`config.mk`:
```
export PLATFORM = asap7
export DESIGN_NAME = keypad_entry_ctrl
export DESIGN_NICKNAME = d
export VERILOG_FILES = /design/src/rtl/keypad_pkg.sv /design/src/rtl/keypad_debounce.sv /design/src/rtl/keypad_entry_ctrl.sv
export SDC_FILE = /design/constraint.sdc
export NUM_CORES = 1
export LEC_CHECK = 0
export BUFFER_PORTS_ARGS = -buffer_cell BUFx2_ASAP7_75t_R
export CAP_MARGIN = 20
export CORE_MARGIN = 1
export CORE_UTILIZATION = 30
export CORNER = WC
export CTS_BUF_LIST = BUFx4_ASAP7_75t_R BUFx8_ASAP7_75t_R BUFx16f_ASAP7_75t_R
export CTS_CLUSTER_SIZE = 8
export DETAILED_ROUTE_END_ITERATION = 6
export SLEW_MARGIN = 10
export SYNTH_ARGS = -nofsm -noshare
export SYNTH_HDL_FRONTEND = slang
export SYNTH_HIERARCHICAL = 1
export SYNTH_MINIMUM_KEEP_SIZE = 0
export SYNTH_SLANG_ARGS = --single-unit
export TNS_END_PERCENT = 10
```
`constraint.sdc`:
```
# times in ps, capacitances in fF
create_clock -name clk -period 490 [get_ports clk]
set_clock_uncertainty 10 [all_clocks]
set_input_delay 0 -clock clk [delete_from_list [all_inputs] [get_ports clk]]
set_output_delay 0 -clock clk [all_outputs]
set_load 0.5 [all_outputs]
```
`src/rtl/keypad_pkg.sv`:
```
// Shared key codes and debounce FSM state encoding for the keypad entry controller.
package keypad_pkg;

    localparam logic [4:0] KEY_NONE  = 5'd16;
    localparam logic [4:0] KEY_ENTER = 5'hE;
    localparam logic [4:0] KEY_CLEAR = 5'hF;
    localparam logic [4:0] KEY_BKSP  = 5'hD;

    typedef enum logic [1:0] {
        IDLE = 2'd0,
        DEB  = 2'd1,
        ACT  = 2'd2,
        REL  = 2'd3
    } deb_state_t;

    function automatic logic is_digit(input logic [3:0] code);
        return code <= 4'd9;
    endfunction

endpackage

```
`src/rtl/keypad_debounce.sv`:
```
// Press/release qualifier: one accept pulse per debounced press, then waits for full release.
// Accept fires after DEB_CNT same-code present samples; a held key never re-triggers.
import keypad_pkg::*;

module keypad_debounce #(
    parameter int DEB_CNT = 2,
    parameter int REL_CNT = 2
) (
    input  logic       clk,
    input  logic       rst_n,
    input  logic [4:0] digito,
    input  logic       cambio_digito,
    output logic       accept,
    output logic [3:0] code
);

    localparam int CMAX = (DEB_CNT > REL_CNT) ? DEB_CNT : REL_CNT;
    localparam int CW   = $clog2(CMAX + 2);
    localparam logic [CW-1:0] DEB_LIM = CW'(DEB_CNT);
    localparam logic [CW-1:0] REL_LIM = CW'(REL_CNT);

    deb_state_t    state_q, state_d;
    logic [CW-1:0] cnt_q, cnt_d;
    logic [3:0]    code_q, code_d;
    logic          present;

    // codes 16..31 on the 5-bit bus all mean "no key"
    assign present = cambio_digito && !digito[4];

    always_ff @(posedge clk or negedge rst_n) begin
        if (!rst_n) begin
            state_q <= IDLE;
            cnt_q   <= '0;
            code_q  <= '0;
        end else begin
            state_q <= state_d;
            cnt_q   <= cnt_d;
            code_q  <= code_d;
        end
    end

    always_comb begin
        state_d = state_q;
        cnt_d   = cnt_q;
        code_d  = code_q;
        case (state_q)
            IDLE: begin
                if (present) begin
                    state_d = DEB;
                    code_d  = digito[3:0];
                    cnt_d   = CW'(1);
                end
            end
            DEB: begin
                if (!present || (digito[3:0] != code_q)) begin
                    state_d = IDLE;
                    cnt_d   = '0;
                end else if ((cnt_q + 1'b1) >= DEB_LIM) begin
                    state_d = ACT;
                    cnt_d   = '0;
                end else begin
                    cnt_d = cnt_q + 1'b1;
                end
            end
            ACT: begin
                state_d = REL;
                cnt_d   = '0;
            end
            REL: begin
                if (present) begin
                    cnt_d = '0;
                end else if ((cnt_q + 1'b1) >= REL_LIM) begin
                    state_d = IDLE;
                    cnt_d   = '0;
                end else begin
                    cnt_d = cnt_q + 1'b1;
                end
            end
            default: begin
                state_d = IDLE;
                cnt_d   = '0;
            end
        endcase
    end

    assign accept = (state_q == ACT);
    assign code   = code_q;

endmodule

```
`src/rtl/keypad_entry_ctrl.sv`:
```
// Keypad entry assembler: debounced keys build an NDIG-digit BCD entry, Enter hands it off over valid/ready.
// Entry is locked (keys discarded) while an entry is pending; optional backspace via KEYPAD_BACKSPACE_EN.
import keypad_pkg::*;

module keypad_entry_ctrl #(
    parameter  int NDIG    = 4,
    parameter  int DEB_CNT = 2,
    parameter  int REL_CNT = 2,
    localparam int CW      = $clog2(NDIG + 1)
) (
    input  logic              clk,
    input  logic              rst_n,
    input  logic [4:0]        digito,
    input  logic              cambio_digito,
    input  logic              out_ready,
    output logic              out_valid,
    output logic [4*NDIG-1:0] out_value,
    output logic [CW-1:0]     out_ndig,
    output logic [4*NDIG-1:0] disp_value,
    output logic [CW-1:0]     disp_ndig,
    output logic              key_evt,
    output logic              err
);

    localparam logic [CW-1:0] FULL = CW'(NDIG);

    logic              accept;
    logic [3:0]        code;
    logic [4*NDIG-1:0] buf_q;
    logic [CW-1:0]     cnt_q;
    logic [4*NDIG+3:0] buf_ext;

    keypad_debounce #(
        .DEB_CNT (DEB_CNT),
        .REL_CNT (REL_CNT)
    ) u_debounce (
        .clk           (clk),
        .rst_n         (rst_n),
        .digito        (digito),
        .cambio_digito (cambio_digito),
        .accept        (accept),
        .code          (code)
    );

    // shift-in written via concatenation so NDIG=1 needs no special case
    assign buf_ext = {buf_q, code};

    always_ff @(posedge clk or negedge rst_n) begin
        if (!rst_n) begin
            buf_q     <= '0;
            cnt_q     <= '0;
            out_valid <= 1'b0;
            out_value <= '0;
            out_ndig  <= '0;
            err       <= 1'b0;
        end else begin
            err <= 1'b0;
            if (out_valid && out_ready) begin
                out_valid <= 1'b0;
            end
            // lock uses the current out_valid, so a key landing on the transfer cycle is dropped
            if (accept && !out_valid) begin
                if (is_digit(code)) begin
                    if (cnt_q < FULL) begin
                        buf_q <= buf_ext[4*NDIG-1:0];
                        cnt_q <= cnt_q + 1'b1;
                    end else begin
                        err <= 1'b1;
                    end
                end else if (code == KEY_ENTER[3:0]) begin
                    if (cnt_q != '0) begin
                        out_value <= buf_q;
                        out_ndig  <= cnt_q;
                        out_valid <= 1'b1;
                        buf_q     <= '0;
                        cnt_q     <= '0;
                    end else begin
                        err <= 1'b1;
                    end
                end else if (code == KEY_CLEAR[3:0]) begin
                    buf_q <= '0;
                    cnt_q <= '0;
`ifdef KEYPAD_BACKSPACE_EN
                end else if (code == KEY_BKSP[3:0]) begin
                    if (cnt_q != '0) begin
                        buf_q <= buf_q >> 4;
                        cnt_q <= cnt_q - 1'b1;
                    end else begin
                        err <= 1'b1;
                    end
`endif
                end
            end
        end
    end

    assign disp_value = buf_q;
    assign disp_ndig  = cnt_q;
    assign key_evt    = accept;

endmodule

```
=== Word-level counts from Yosys, hierarchy flattened ===
Index checks and enable logic that the tools add are counted.

* Input bits: 9
* Bits in registers: 48
* Output and inout bits: 41
* Logic and storage cells: 71

* Equality and inequality tests: 12
* Reduce and logical (&&, ||, !) cells: 14
* Mux-type cells: 30
* Order comparisons: 3
* $add $sub $neg: 2
* Bitwise logic cells: 1

{| class="wikitable"
|+ Operator list
! cell !! count
|-
| 2-to-1 mux 16 bit || 5
|-
| 2-to-1 mux 2 bit || 8
|-
| case mux 2 bit (4 select lines) || 2
|-
| 2-to-1 mux 3 bit || 5
|-
| AND reduction 4 bit || 3
|-
| 2-to-1 mux 1 bit || 10
|-
| equality test 4 bit, second input constant || 2
|-
| inequality test 2 x 1 -> 1 bit, second input constant || 3
|-
| nonzero test 3 bit || 2
|-
| equality test 2 bit, second input constant || 2
|-
| less-or-equal comparator 4 bit, second input constant || 1
|-
| inequality test 4 bit || 1
|-
| adder 3 x 1 -> 3 bit, second input constant || 1
|-
| logical AND 1 bit || 3
|-
| zero test 1 bit || 3
|-
| < comparator 3 bit, second input constant || 1
|-
| inequality test 3 x 1 -> 1 bit, second input constant || 1
|-
| inequality test 3 x 2 -> 1 bit, second input constant || 1
|-
| adder 2 x 1 -> 2 bit, second input constant || 1
|-
| equality test 2 x 1 -> 1 bit, second input constant || 1
|-
| greater-or-equal comparator 2 bit, second input constant || 1
|-
| zero test 2 bit || 1
|-
| inequality test 2 bit, second input constant || 1
|-
| AND reduction 2 bit || 1
|-
| other kinds (2) || 2
|}

=== Logic depth before layout (Yosys ltp) ===
Gate-level depths: netlist of the first run.

* Word-level depth: 6
* Depth in mapped cells: 7
* Mapped depth without buffers: 6

=== By module ===
The synthesis of the first run kept the hierarchy.

{| class="wikitable"
|+ Modules (own cells, without submodules)
! module !! times used !! seq. area each (µm²) !! cells an instance !! area each (µm²)
|-
| keypad_entry_ctrl || 1 || 15.163 || 193 || 28.693
|-
| keypad_debounce || 1 || 2.654 || 50 || 6.736
|}

=== Worst setup path before layout of the first run ===
No wires, ideal clock.

* Kind: reg2reg
* Start point: reg u_debounce.state_q[1]
* End point: reg out_value[10]
* Library setup time: 34.0 ps
* Arrival time: 434.2 ps
* Required time: 446.0 ps
* Buffers on the path: 2
* Period minus slack after synthesis: 478.2 ps
* Path slack: 11.8 ps
* Cell stages (with the launch flop): 8
* Path through: DFFASRHQNx1 INVx1 AND2x2 AND2x2 AND5x1 BUFx3 BUFx3 OA21x2

* Word-level cells in the longest chain between the ends: 3

{| class="wikitable"
|+ Ends and longest elaborated chain
! what !! RTL line !! source
|-
| from (decl) || keypad_debounce.sv:22 || <nowiki>deb_state_t state_q, state_d;</nowiki>
|-
| from (signal assigned) || keypad_debounce.sv:36 || <nowiki>state_q <= state_d;</nowiki>
|-
| equality test 2 bit || keypad_debounce.sv:86 || <nowiki>assign accept = (state_q == ACT);</nowiki>
|-
| net key_evt || keypad_entry_ctrl.sv:21 || <nowiki>output logic key_evt,</nowiki>
|-
| logical AND 1 bit || keypad_entry_ctrl.sv:62 || <nowiki>if (accept && !out_valid) begin</nowiki>
|-
| AND reduction 4 bit (no line) || - ||
|-
| to (signal assigned) || keypad_entry_ctrl.sv:72 || <nowiki>out_value <= buf_q;</nowiki>
|-
| to (decl) || keypad_entry_ctrl.sv:17 || <nowiki>output logic [4*NDIG-1:0] out_value,</nowiki>
|}

The timed path passes the listed nets, and every way through them passes these cells.
A chain may end at the register's enable or synchronous reset.

=== Final worst setup path of the first run ===
* Start point: reg u_debounce.code_q[3], in the netlist u_debounce/code[3]
* End point: reg buf_q[9], in the netlist disp_value[9]

* Word-level cells in the longest chain between the ends: 3
* Elaborated cells on any way between the ends: 9
* Those cells by class: order compare: 1; eq/ne: 4; mux: 2; reduce/logical: 2

{| class="wikitable"
|+ Ends and longest elaborated chain
! what !! RTL line !! source
|-
| from (decl) || keypad_debounce.sv:24 || <nowiki>logic [3:0] code_q, code_d;</nowiki>
|-
| from (signal assigned) || keypad_debounce.sv:38 || <nowiki>code_q <= code_d;</nowiki>
|-
| less-or-equal comparator 4 bit (tied with other cells) || keypad_pkg.sv:17 || <nowiki>return code <= 4'd9;</nowiki>
|-
| inequality test 3 x 2 -> 1 bit (no line) (tied with other cells) || - ||
|-
| AND reduction 4 bit (no line) / 2-to-1 mux 16 bit (equally long branches) || - ||
|-
| to (signal assigned) || keypad_entry_ctrl.sv:65 || <nowiki>buf_q <= buf_ext[4*NDIG-1:0];</nowiki>
|-
| to (decl) || keypad_entry_ctrl.sv:29 || <nowiki>logic [4*NDIG-1:0] buf_q;</nowiki>
|}

Several ways; a longest one is shown, not always the timed one.

==> flow_summary.ini, run 1 <==
[sta]
grt_setup_unrepaired = no
finalSetupViolCount = 0
fmax_mhz = 2150
hold_viol_final = 0
setup_tns_ps = 0
relSlewSlack_pct = 22.7
maxSlewViolCount = 0
worst_pin_slew_ps = 247
period_share_pct = 94.8
post-route-min-period_ps = 464

[run_status]
status = completed

[setup_path]
cp_max_fo = 19
end_kind = flop
reg2reg_setup_slack_ps = 26
cp_top_family = buffers and inverters
cpPeakStageDelay_ps = 120
cp.required_ps = 530
crit_type = reg -> reg
crit_chain = INVx1 -> INVx1 -> OAI21x1 -> BUFx3 -> NOR3x2 -> OAI21x1
cp-start-kind = flop
cp.arrival_ps = 505
crit_slowest_cell = DFFASRHQNx1
crit_buf_inv = 3

[power]
p_per_area_mw_per_mm2 = 8830
p_comb_share_pct = 49.6
switching_share_pct = 39.4
clkPwrFrac_pct = 12.1
power_leakage_nw = 436
power_frac_seq_pct = 38.2
p_int_mw = 0.242
p_sw_mw = 0.157
power_mw = 0.399
ir_drop_mv = 2.94

[floorplan]
start_util_pct = 31.2
die_x_um = 12.9
pin_count = 50
core_region_area_um2 = 114
dieArea_um2 = 166
die_h_um = 12.9
num_rows = 39

[yosys]
synth_comb_area_leader = simple AND/OR/NAND/NOR gates
async_reset_ff_share_pct = 100
synth_xor_area_share_pct = 1.40
synth-simple-area-share_pct = 21.1
synth_cells = 243
synth_ff_type = DFFASRHQNx1
yosysWarnings = 33
ys_seq_area_share_pct = 50.3
ys_seq_elements = 47
syn_avg_cell_area_um2 = 0.146
synthesis.area_um2 = 35.4
synth_fa_ha_area_share_pct = 0
synthDistinctLibCells = 32
synth-compound-area-share_pct = 16.0

[placement]
hpwl_um = 480
numPortBuffers = 49
post_dp_cell_area_um2 = 42.6
gp_congestion = 0.548

[drt]
wirelength_um = 640
drt_iter0_drc = 61
first_pass_iters = 3
avgViaCountPerCell = 5.59
ant_nets = 0
wl_per_cell_um = 1.44
via_count = 2475
drc = 0

[layout]
diodes = 0
drive_above_1_share_pct = 34.5
fin_nets = 373
synthToLayoutAreaGrowth_pct = 27.7
mostFrequentLayoutCells = 82 x BUFx2, 53 x INVx1, 47 x DFFASRHQNx1, 47 x TIEHIx1, 23 x NAND2x1
final_area_um2 = 45.2
final_common_cell = BUFx2

[cts]
clockBufferDepth = 2
clk_pin_slew_ps = 43
root_buffer = BUFx4
post-cts-setup-buffers = 0
cts_tree = built
cts.sinks = 47
cts_resized = 0
insertion_delay_ps = 84
cts_buffers = 5
cts_htree_levels = 2

[grt]
grtUsageTotal_pct = 4.96
grt_pass1_wl_um = 1090
grt_pass1_vias = 2390
overflow = 0
grt_max_degree = 38

[worst_hold_path]
hp-class = in -> async

[job]
max_cap_violations = 0
-- routing by layer --
layer  GRT usage (%)  vias to the layer above  part of all wire [%]  wire, um
M1                 -                      989                     -         -
M2              11.3                     1357                    41       260
M3              9.53                      100                    48       304
M4              1.93                       29                   7.8        50
M5              1.67                        0                   3.6        23
M6                 0                        0                     0         0
M7                 0                        -                     0         0
-- per-stage QoR --
stage          setup slack [ps]  hold WS (ps)  std cells  util (%)
4_1_cts                    30.0         0.903        443      39.8
6_report                   25.6          1.01        443      39.8
3_3_place_gp               42.3          31.7        412      37.4
5_1_grt                    9.75          3.63        443      39.8
3_5_place_dp               34.2          31.3        412      37.4
2_1_floorplan              11.8         -38.2        288         -
-- sequential cells by signal, indices dropped and copies added, names as in the netlist, 2 cells and up --
| signal | count |
|---|---|
| u_debounce/code | 4 |
| disp_ndig | 3 |
| disp_value | 16 |
| out_ndig | 3 |
| out_value | 16 |
| u_debounce/state_q | 2 |
-- cells by family after synthesis --
group                  after synthesis
AND/OR/NAND/NOR                     71
AO/OA/AOI/OAI                       52
XOR/XNOR                             3
other                                2
flip-flops                          47
buffers and inverters               68
-- final cells by class --
cell class              count  area, um^2
fillers                   612        68.5
tie cells                  47        2.06
clock inverters             3       0.496
clock buffers               5       0.510
multi-input cells         126        13.6
well taps                  78        2.27
inverters                  53        2.32
repair buffers             84        6.15
flip-flops and latches     47        17.8
-- worst paths after layout --
kind                                           startpoint                                 to  cells after the start
max                        u_debounce/code[3]$_DFFE_PN0P_          disp_value[9]$_DFFE_PN0P_                      6
min reg2reg                    disp_value[14]$_DFFE_PN0P_         disp_value[14]$_DFFE_PN0P_                      1
min                                                 rst_n                      err$_DFF_PN0_                      5
max in group asynchronous                           rst_n            out_ndig[1]$_DFFE_PN0P_                      5
max reg2reg                u_debounce/code[3]$_DFFE_PN0P_          disp_value[9]$_DFFE_PN0P_                      6
min in group clk                            cambio_digito  u_debounce/state_q[1]$_DFFE_PN0P_                      4
-- power by group through the flow --
stage	sequential, mW	combinational, mW	clock, mW
after floorplan	0.155	0.149	0
after global placement	0.155	0.191	0
after detailed placement	0.156	0.192	0
after CTS	0.153	0.200	0.0496
after global routing	0.156	0.212	0.0523
final	0.153	0.198	0.0485
-- cell usage after synthesis, types with 2 or more instances --
library cell	n	area (um^2)
AND4x2	2	0.233
AND4x1	5	0.510
BUFx2	7	0.510
BUFx3	3	0.262
XNOR2x2	2	0.321
OA21x2	21	2.14
AND5x1	2	0.233
OR5x1	16	1.87
BUFx6f	3	0.437
TIEHIx1	2	0.0875
OR3x1	6	0.525
OAI21x1	20	2.33
OR4x1	2	0.204
AND2x2	3	0.262
AO21x1	6	0.525
DFFASRHQNx1	47	17.8
INVx1	53	2.32
AOI21x1	2	0.233
NOR2x1	5	0.437
OR2x2	2	0.175
NAND2x1	23	2.01
-- worst register-to-register path: cells and delay by family, from the launching register on --
family	cells	stage delay [ps]
and+or+nand+nor	1	79
buffers and inverters	3	153
AOI/OAI and AO/OA	2	69
DFF	1	120
-- what timing repair did --
action                                  in CTS  in global routing
endpoints found under the setup margin       0                  0
hold buffers                                23                  0
endpoints found under the hold margin       45                  0
No activity file was read; power rests on OpenSTA's default activity.
==> inputs of run 2 (changes only) <==
==> constraint.sdc (replaced) <==
# times in ps, capacitances in fF
create_clock -name clk -period 385 [get_ports clk]
set_clock_uncertainty 10 [all_clocks]
set_input_delay 0 -clock clk [delete_from_list [all_inputs] [get_ports clk]]
set_output_delay 0 -clock clk [all_outputs]
set_load 0.5 [all_outputs]
==> flow_summary.ini, run 2 (synthesized netlist as in run 1, its figures left out) <==
[grt]
overflow = 0
grt_pass1_vias = 2474
grtUsageTotal_pct = 5.10
grt_pass1_wl_um = 1100
grt_max_degree = 29

[setup_path]
worstReg2RegStart = u_debounce/state_q[1]$_DFFE_PN0P_
end_kind = flop
cp.arrival_ps = 446
crit_type = reg -> reg
cp_max_fo = 6
cp.required_ps = 427
cp-start-kind = flop
endpoint = disp_value[14]$_DFFE_PN0P_
crit_path_start = u_debounce/state_q[1]$_DFFE_PN0P_
path_depth = 8
reg2reg_to = disp_value[14]$_DFFE_PN0P_
crit_buf_inv = 3
cp_top_family = simple AND/OR/NAND/NOR gates
cpPeakStageDelay_ps = 105
ff2ff_path_depth = 8
crit_chain = INVx2 -> AND2x4 -> AND2x4 -> OAI21x1 -> BUFx6f -> BUFx6f -> OR5x1 -> OAI21x1
reg2reg_setup_slack_ps = -19
crit_slowest_cell = DFFASRHQNx1

[floorplan]
die_x_um = 12.9
num_rows = 39
die_h_um = 12.9
core_region_area_um2 = 114
dieArea_um2 = 166
pin_count = 50
start_util_pct = 31.2

[power]
p_per_area_mw_per_mm2 = 11800
power_leakage_nw = 516
ir_drop_mv = 4.71

[drt]
first_pass_iters = 2
wl_per_cell_um = 1.51
avgViaCountPerCell = 5.64
ant_nets = 0
drt_iter0_drc = 34
wirelength_um = 708
via_count = 2639
drc = 0

[cts]
root_buffer = BUFx4
clockBufferDepth = 2
cts.sinks = 47
clk_pin_slew_ps = 41
cts_buffers = 5
cts_htree_levels = 2
cts_tree = built
insertion_delay_ps = 83

[layout]
final_area_um2 = 48.7
fin_nets = 398
final_cells = 468
mostFrequentLayoutCells = 89 x BUFx2, 51 x INVx1, 47 x DFFASRHQNx1, 47 x TIEHIx1, 23 x NAND2x1
synthToLayoutAreaGrowth_pct = 37.5
drive_above_1_share_pct = 40.0
diodes = 0
final_common_cell = BUFx2

[placement]
gp_congestion = 0.525
numPortBuffers = 49
post_dp_cell_area_um2 = 44.6
place_inst = 428
hpwl_um = 513

[sta]
grt_setup_unrepaired = yes
finalSetupViolCount = 18
hold_viol_final = 0
fmax_mhz = 2480
period_share_pct = 105
relSlewSlack_pct = 59.6
fin_ws_ps = -18.8
maxSlewViolCount = 0
post-route-min-period_ps = 404
worst_pin_slew_ps = 129

[job]
max_cap_violations = 0

[run_status]
status = finished with violations
violations = negative setup slack

[worst_hold_path]
hp-class = in -> async
[run 2: changes by cell type in the layout (fill, tap and decap cells not counted), moves of 2 or more]
| cell | delta |
|---|---|
| BUFx6f | +12 |
| AND5x1 | -2 |
| BUFx3 | +3 |
| AND2x4 | +2 |
| INVx2 | +3 |
| AND5x2 | +2 |
| AND2x2 | -2 |
| INVx1 | -2 |
| BUFx2 | +7 |
[run 2: what timing repair did]
item                                    in CTS  in global routing
resized for setup                            2                 14
setup buffers                                1                  4
endpoints found under the setup margin      32                 37
pin swaps                                    7                 17
cloned                                       0                  4
endpoints found under the hold margin       27                  0
hold buffers                                23                  0
[run 2: worst min-delay path by stage]
| stage | from | endpoint | slack, ps | cells past startpoint |
|---|---|---|---|---|
| finish | rst_n | out_value[8]$_DFFE_PN0P_ | 6 | 5 |
| global route | out_ready | out_valid$_DFF_PN0_ | 9 | 6 |
| CTS | out_ready | out_valid$_DFF_PN0_ | 4 | 6 |
| detailed placement | rst_n | out_value[7]$_DFFE_PN0P_ | 21 | 1 |
| global placement | rst_n | out_value[7]$_DFFE_PN0P_ | 20 | 1 |
| floorplan | rst_n | disp_ndig[0]$_DFFE_PN0P_ | -38 | 0 |
[run 2: where the power goes]
part / switching (mW) / internal (mW) / total [mW]
sequential: 0.0336 / 0.160 / 0.194
clock: 0.0358 / 0.0267 / 0.0625
combinational: 0.149 / 0.170 / 0.319
[run 2: routing by layer]
layer  routed length [um]  track usage, %  vias up
M2                    258            10.7     1447
M5                     25            1.75        0
M7                      0               0        -
M6                      0               0        0
M4                     62            1.88       27
M1                      -               -     1042
M3                    362            10.6      123
[run 2: worst register-to-register path, delay by kind of cell, from the launching register on]
family,cells,stage delay (ps)
AO/OA/AOI/OAI,2,35
buffers and inverters,3,87
flip-flops,1,105
AND/OR/NAND/NOR,3,136
[run 2: area by class of cell]
type,count,area (um^2)
inverters,53,2.35
tie cells,47,2.06
repair buffers,107,8.79
multi-input cells,128,14.6
fillers,602,65.0
clock buffers,6,0.685
clock inverters,2,0.131
flip-flops and latches,47,17.8
well taps,78,2.27
[run 2: per-stage QoR]
stage          total power, mW  hold slack [ps]  util (%)  TNS, ps  setup slack [ps]
6_report                 0.576             5.73      42.8     -239             -18.8
2_1_floorplan            0.392            -38.2         -    -1547             -49.0
4_1_cts                  0.549             3.66      41.5     -283             -19.0
3_5_place_dp             0.475             21.2      39.2     -248             -17.2
3_3_place_gp             0.472             20.4      39.2     -151             -10.9
5_1_grt                  0.601             9.29      42.8     -459             -27.9
==> inputs of run 3 (changes only) <==
--- a/config.mk
+++ b/config.mk
@@ -8,9 +8,8 @@
 export BUFFER_PORTS_ARGS = -buffer_cell BUFx2_ASAP7_75t_R
 export CAP_MARGIN = 20
 export CORE_MARGIN = 1
-export CORE_UTILIZATION = 30
+export CORE_UTILIZATION = 25
 export CORNER = WC
-export CTS_BUF_LIST = BUFx4_ASAP7_75t_R BUFx8_ASAP7_75t_R BUFx16f_ASAP7_75t_R
 export CTS_CLUSTER_SIZE = 8
 export DETAILED_ROUTE_END_ITERATION = 6
 export SLEW_MARGIN = 10
==> constraint.sdc (replaced) <==
# times in ps, capacitances in fF
create_clock -name clk -period 385 [get_ports clk]
set_clock_uncertainty 10 [all_clocks]
set_input_delay 19.25 -clock clk [delete_from_list [all_inputs] [get_ports clk]]
set_output_delay 19.25 -clock clk [all_outputs]
set_load 0.5 [all_outputs]
==> flow_summary.ini, run 3 (synthesized netlist as in run 1, its figures left out) <==
[run_status]
status = finished with violations
violations = negative setup slack

[layout]
synthToLayoutAreaGrowth_pct = 34.6
final_area_um2 = 47.7
mostFrequentLayoutCells = 83 x BUFx2, 49 x INVx1, 47 x DFFASRHQNx1, 47 x TIEHIx1, 23 x NAND2x1
final_cells = 464
fillers = 661
fin_nets = 386
final_common_cell = BUFx2
drive_above_1_share_pct = 38.4
diodes = 0

[setup_path]
cp_max_fo = 10
crit_slowest_cell = DFFASRHQNx1
reg2reg_setup_slack_ps = -8
cp.arrival_ps = 436
crit_chain = INVx2 -> AND2x4 -> AND2x4 -> OAI21x1 -> BUFx3 -> OR5x1 -> OAI21x1
endpoint = disp_value[15]$_DFFE_PN0P_
cp-start-kind = flop
reg2reg_to = disp_value[15]$_DFFE_PN0P_
crit_type = reg -> reg
cp.required_ps = 428
end_kind = flop
cpPeakStageDelay_ps = 105
crit_path_start = u_debounce/state_q[1]$_DFFE_PN0P_
ff2ff_path_depth = 7
worstReg2RegStart = u_debounce/state_q[1]$_DFFE_PN0P_

[drt]
wirelength_um = 680
via_count = 2541
wl_m2_um = 253
avgViaCountPerCell = 5.48
drc = 0
wl_per_cell_um = 1.47
routed-wl-m3_um = 344
drt_iter0_drc = 57
m4_wirelength_um = 55
first_pass_iters = 3
ant_nets = 0

[cts]
insertion_delay_ps = 83
cts_tree = built
root_buffer = BUFx4
cts.sinks = 47
clk_pin_slew_ps = 41
cts_buffers = 5
cts_htree_levels = 2
clockBufferDepth = 2

[placement]
numPortBuffers = 49
hpwl_um = 498
place_inst = 437
post_dp_cell_area_um2 = 44.8
gp_congestion = 0.558
dp_slack_ps = -17.6

[job]
max_cap_violations = 0

[grt]
overflow = 0
grt_pass1_vias = 2301
grtUsageTotal_pct = 4.36
grt_pass1_wl_um = 1090
grt_max_degree = 48

[power]
p_per_area_mw_per_mm2 = 11700
ir_drop_mv = 3.06
power_leakage_nw = 507

[sta]
relSlewSlack_pct = 55.1
grt_setup_unrepaired = yes
setup_tns_ps = -34.8
hold_ws_ps = 5.47
hold_viol_final = 0
period_share_pct = 102
maxSlewViolCount = 0
finalSetupViolCount = 7
fmax_mhz = 2540
worst_pin_slew_ps = 144
post-route-min-period_ps = 393
fin_ws_ps = -8.27

[floorplan]
pin_count = 50
core_region_area_um2 = 137
num_rows = 43
dieArea_um2 = 193
start_util_pct = 25.8
die_x_um = 13.9
die_h_um = 13.9

[worst_hold_path]
hp-class = in -> async
## run 3: cell types whose count changed in the layout (fill, tap and decap cells not counted), sizes merged
cell	previous run	this run
INV	55	54
NOR3	3	1
BUF	113	104
## run 3: where the power goes
| part | internal [mW] | switching (mW) | total [mW] |
|---|---|---|---|
| clock network | 0.0331 | 0.0359 | 0.0690 |
| logic | 0.157 | 0.138 | 0.295 |
| registers | 0.160 | 0.0337 | 0.194 |
| total | 0.350 | 0.208 | 0.559 |
## run 3: metal layers
metal / global-route usage, % / vias to the layer above / share of wire (%)
M3: 8.77 / 119 / 51
M6: 0 / 0 / 0
M2: 9.46 / 1379 / 37
M1: - / 1015 / -
M4: 1.42 / 28 / 8.1
M5: 1.67 / 0 / 3.8
M7: 0 / - / 0
## run 3: worst min-delay path by stage
stage,slack (ps),from,to,cells after the start
6_report,5,rst_n,out_value[9]$_DFFE_PN0P_,4
5_1_grt,5,digito[1],u_debounce/code[1]$_DFFE_PN0P_,4
4_1_cts,7,digito[1],u_debounce/code[1]$_DFFE_PN0P_,4
3_5_place_dp,49,out_ready,out_valid$_DFF_PN0_,3
3_3_place_gp,50,out_ready,out_valid$_DFF_PN0_,3
2_1_floorplan,-19,rst_n,disp_ndig[0]$_DFFE_PN0P_,0
## run 3: timing repair
action / 4_1_cts / 5_1_grt
setup buffers: 3 / 0
gates cloned: 1 / 0
pin swaps: 1 / 7
hold buffers: 15 / 0
endpoints found under the setup margin: 38 / 38
endpoints found under the hold margin: 54 / 0
resized for setup: 7 / 3
## run 3: through the flow
stage	total power, mW	util, %
after floorplan	0.392	-
after global placement	0.473	32.6
after detailed placement	0.475	32.6
after CTS	0.563	34.6
after global routing	0.585	34.7
final	0.559	34.7
## run 3: layout make-up
| cell class | count | area [um^2] | area share [%] |
|---|---|---|---|
| repair buffers | 97 | 8.06 | 16.9 |
| clock inverters | 1 | 0.0875 | 0.183 |
| well taps | 86 | 2.51 | 5.26 |
| clock buffers | 7 | 0.860 | 1.80 |
| flip-flops and latches | 47 | 17.8 | 37.4 |
| multi-input cells | 126 | 13.9 | 29.2 |
| tie cells | 47 | 2.06 | 4.31 |
| inverters | 53 | 2.38 | 4.98 |
## run 3: worst max-delay path, delay by kind of cell (launching register included)
| kind | cells | cell delay [ps] |
|---|---|---|
| simple gates | 3 | 140 |
| flops | 1 | 105 |
| buf+inv | 2 | 67 |
| compound gates | 2 | 40 |
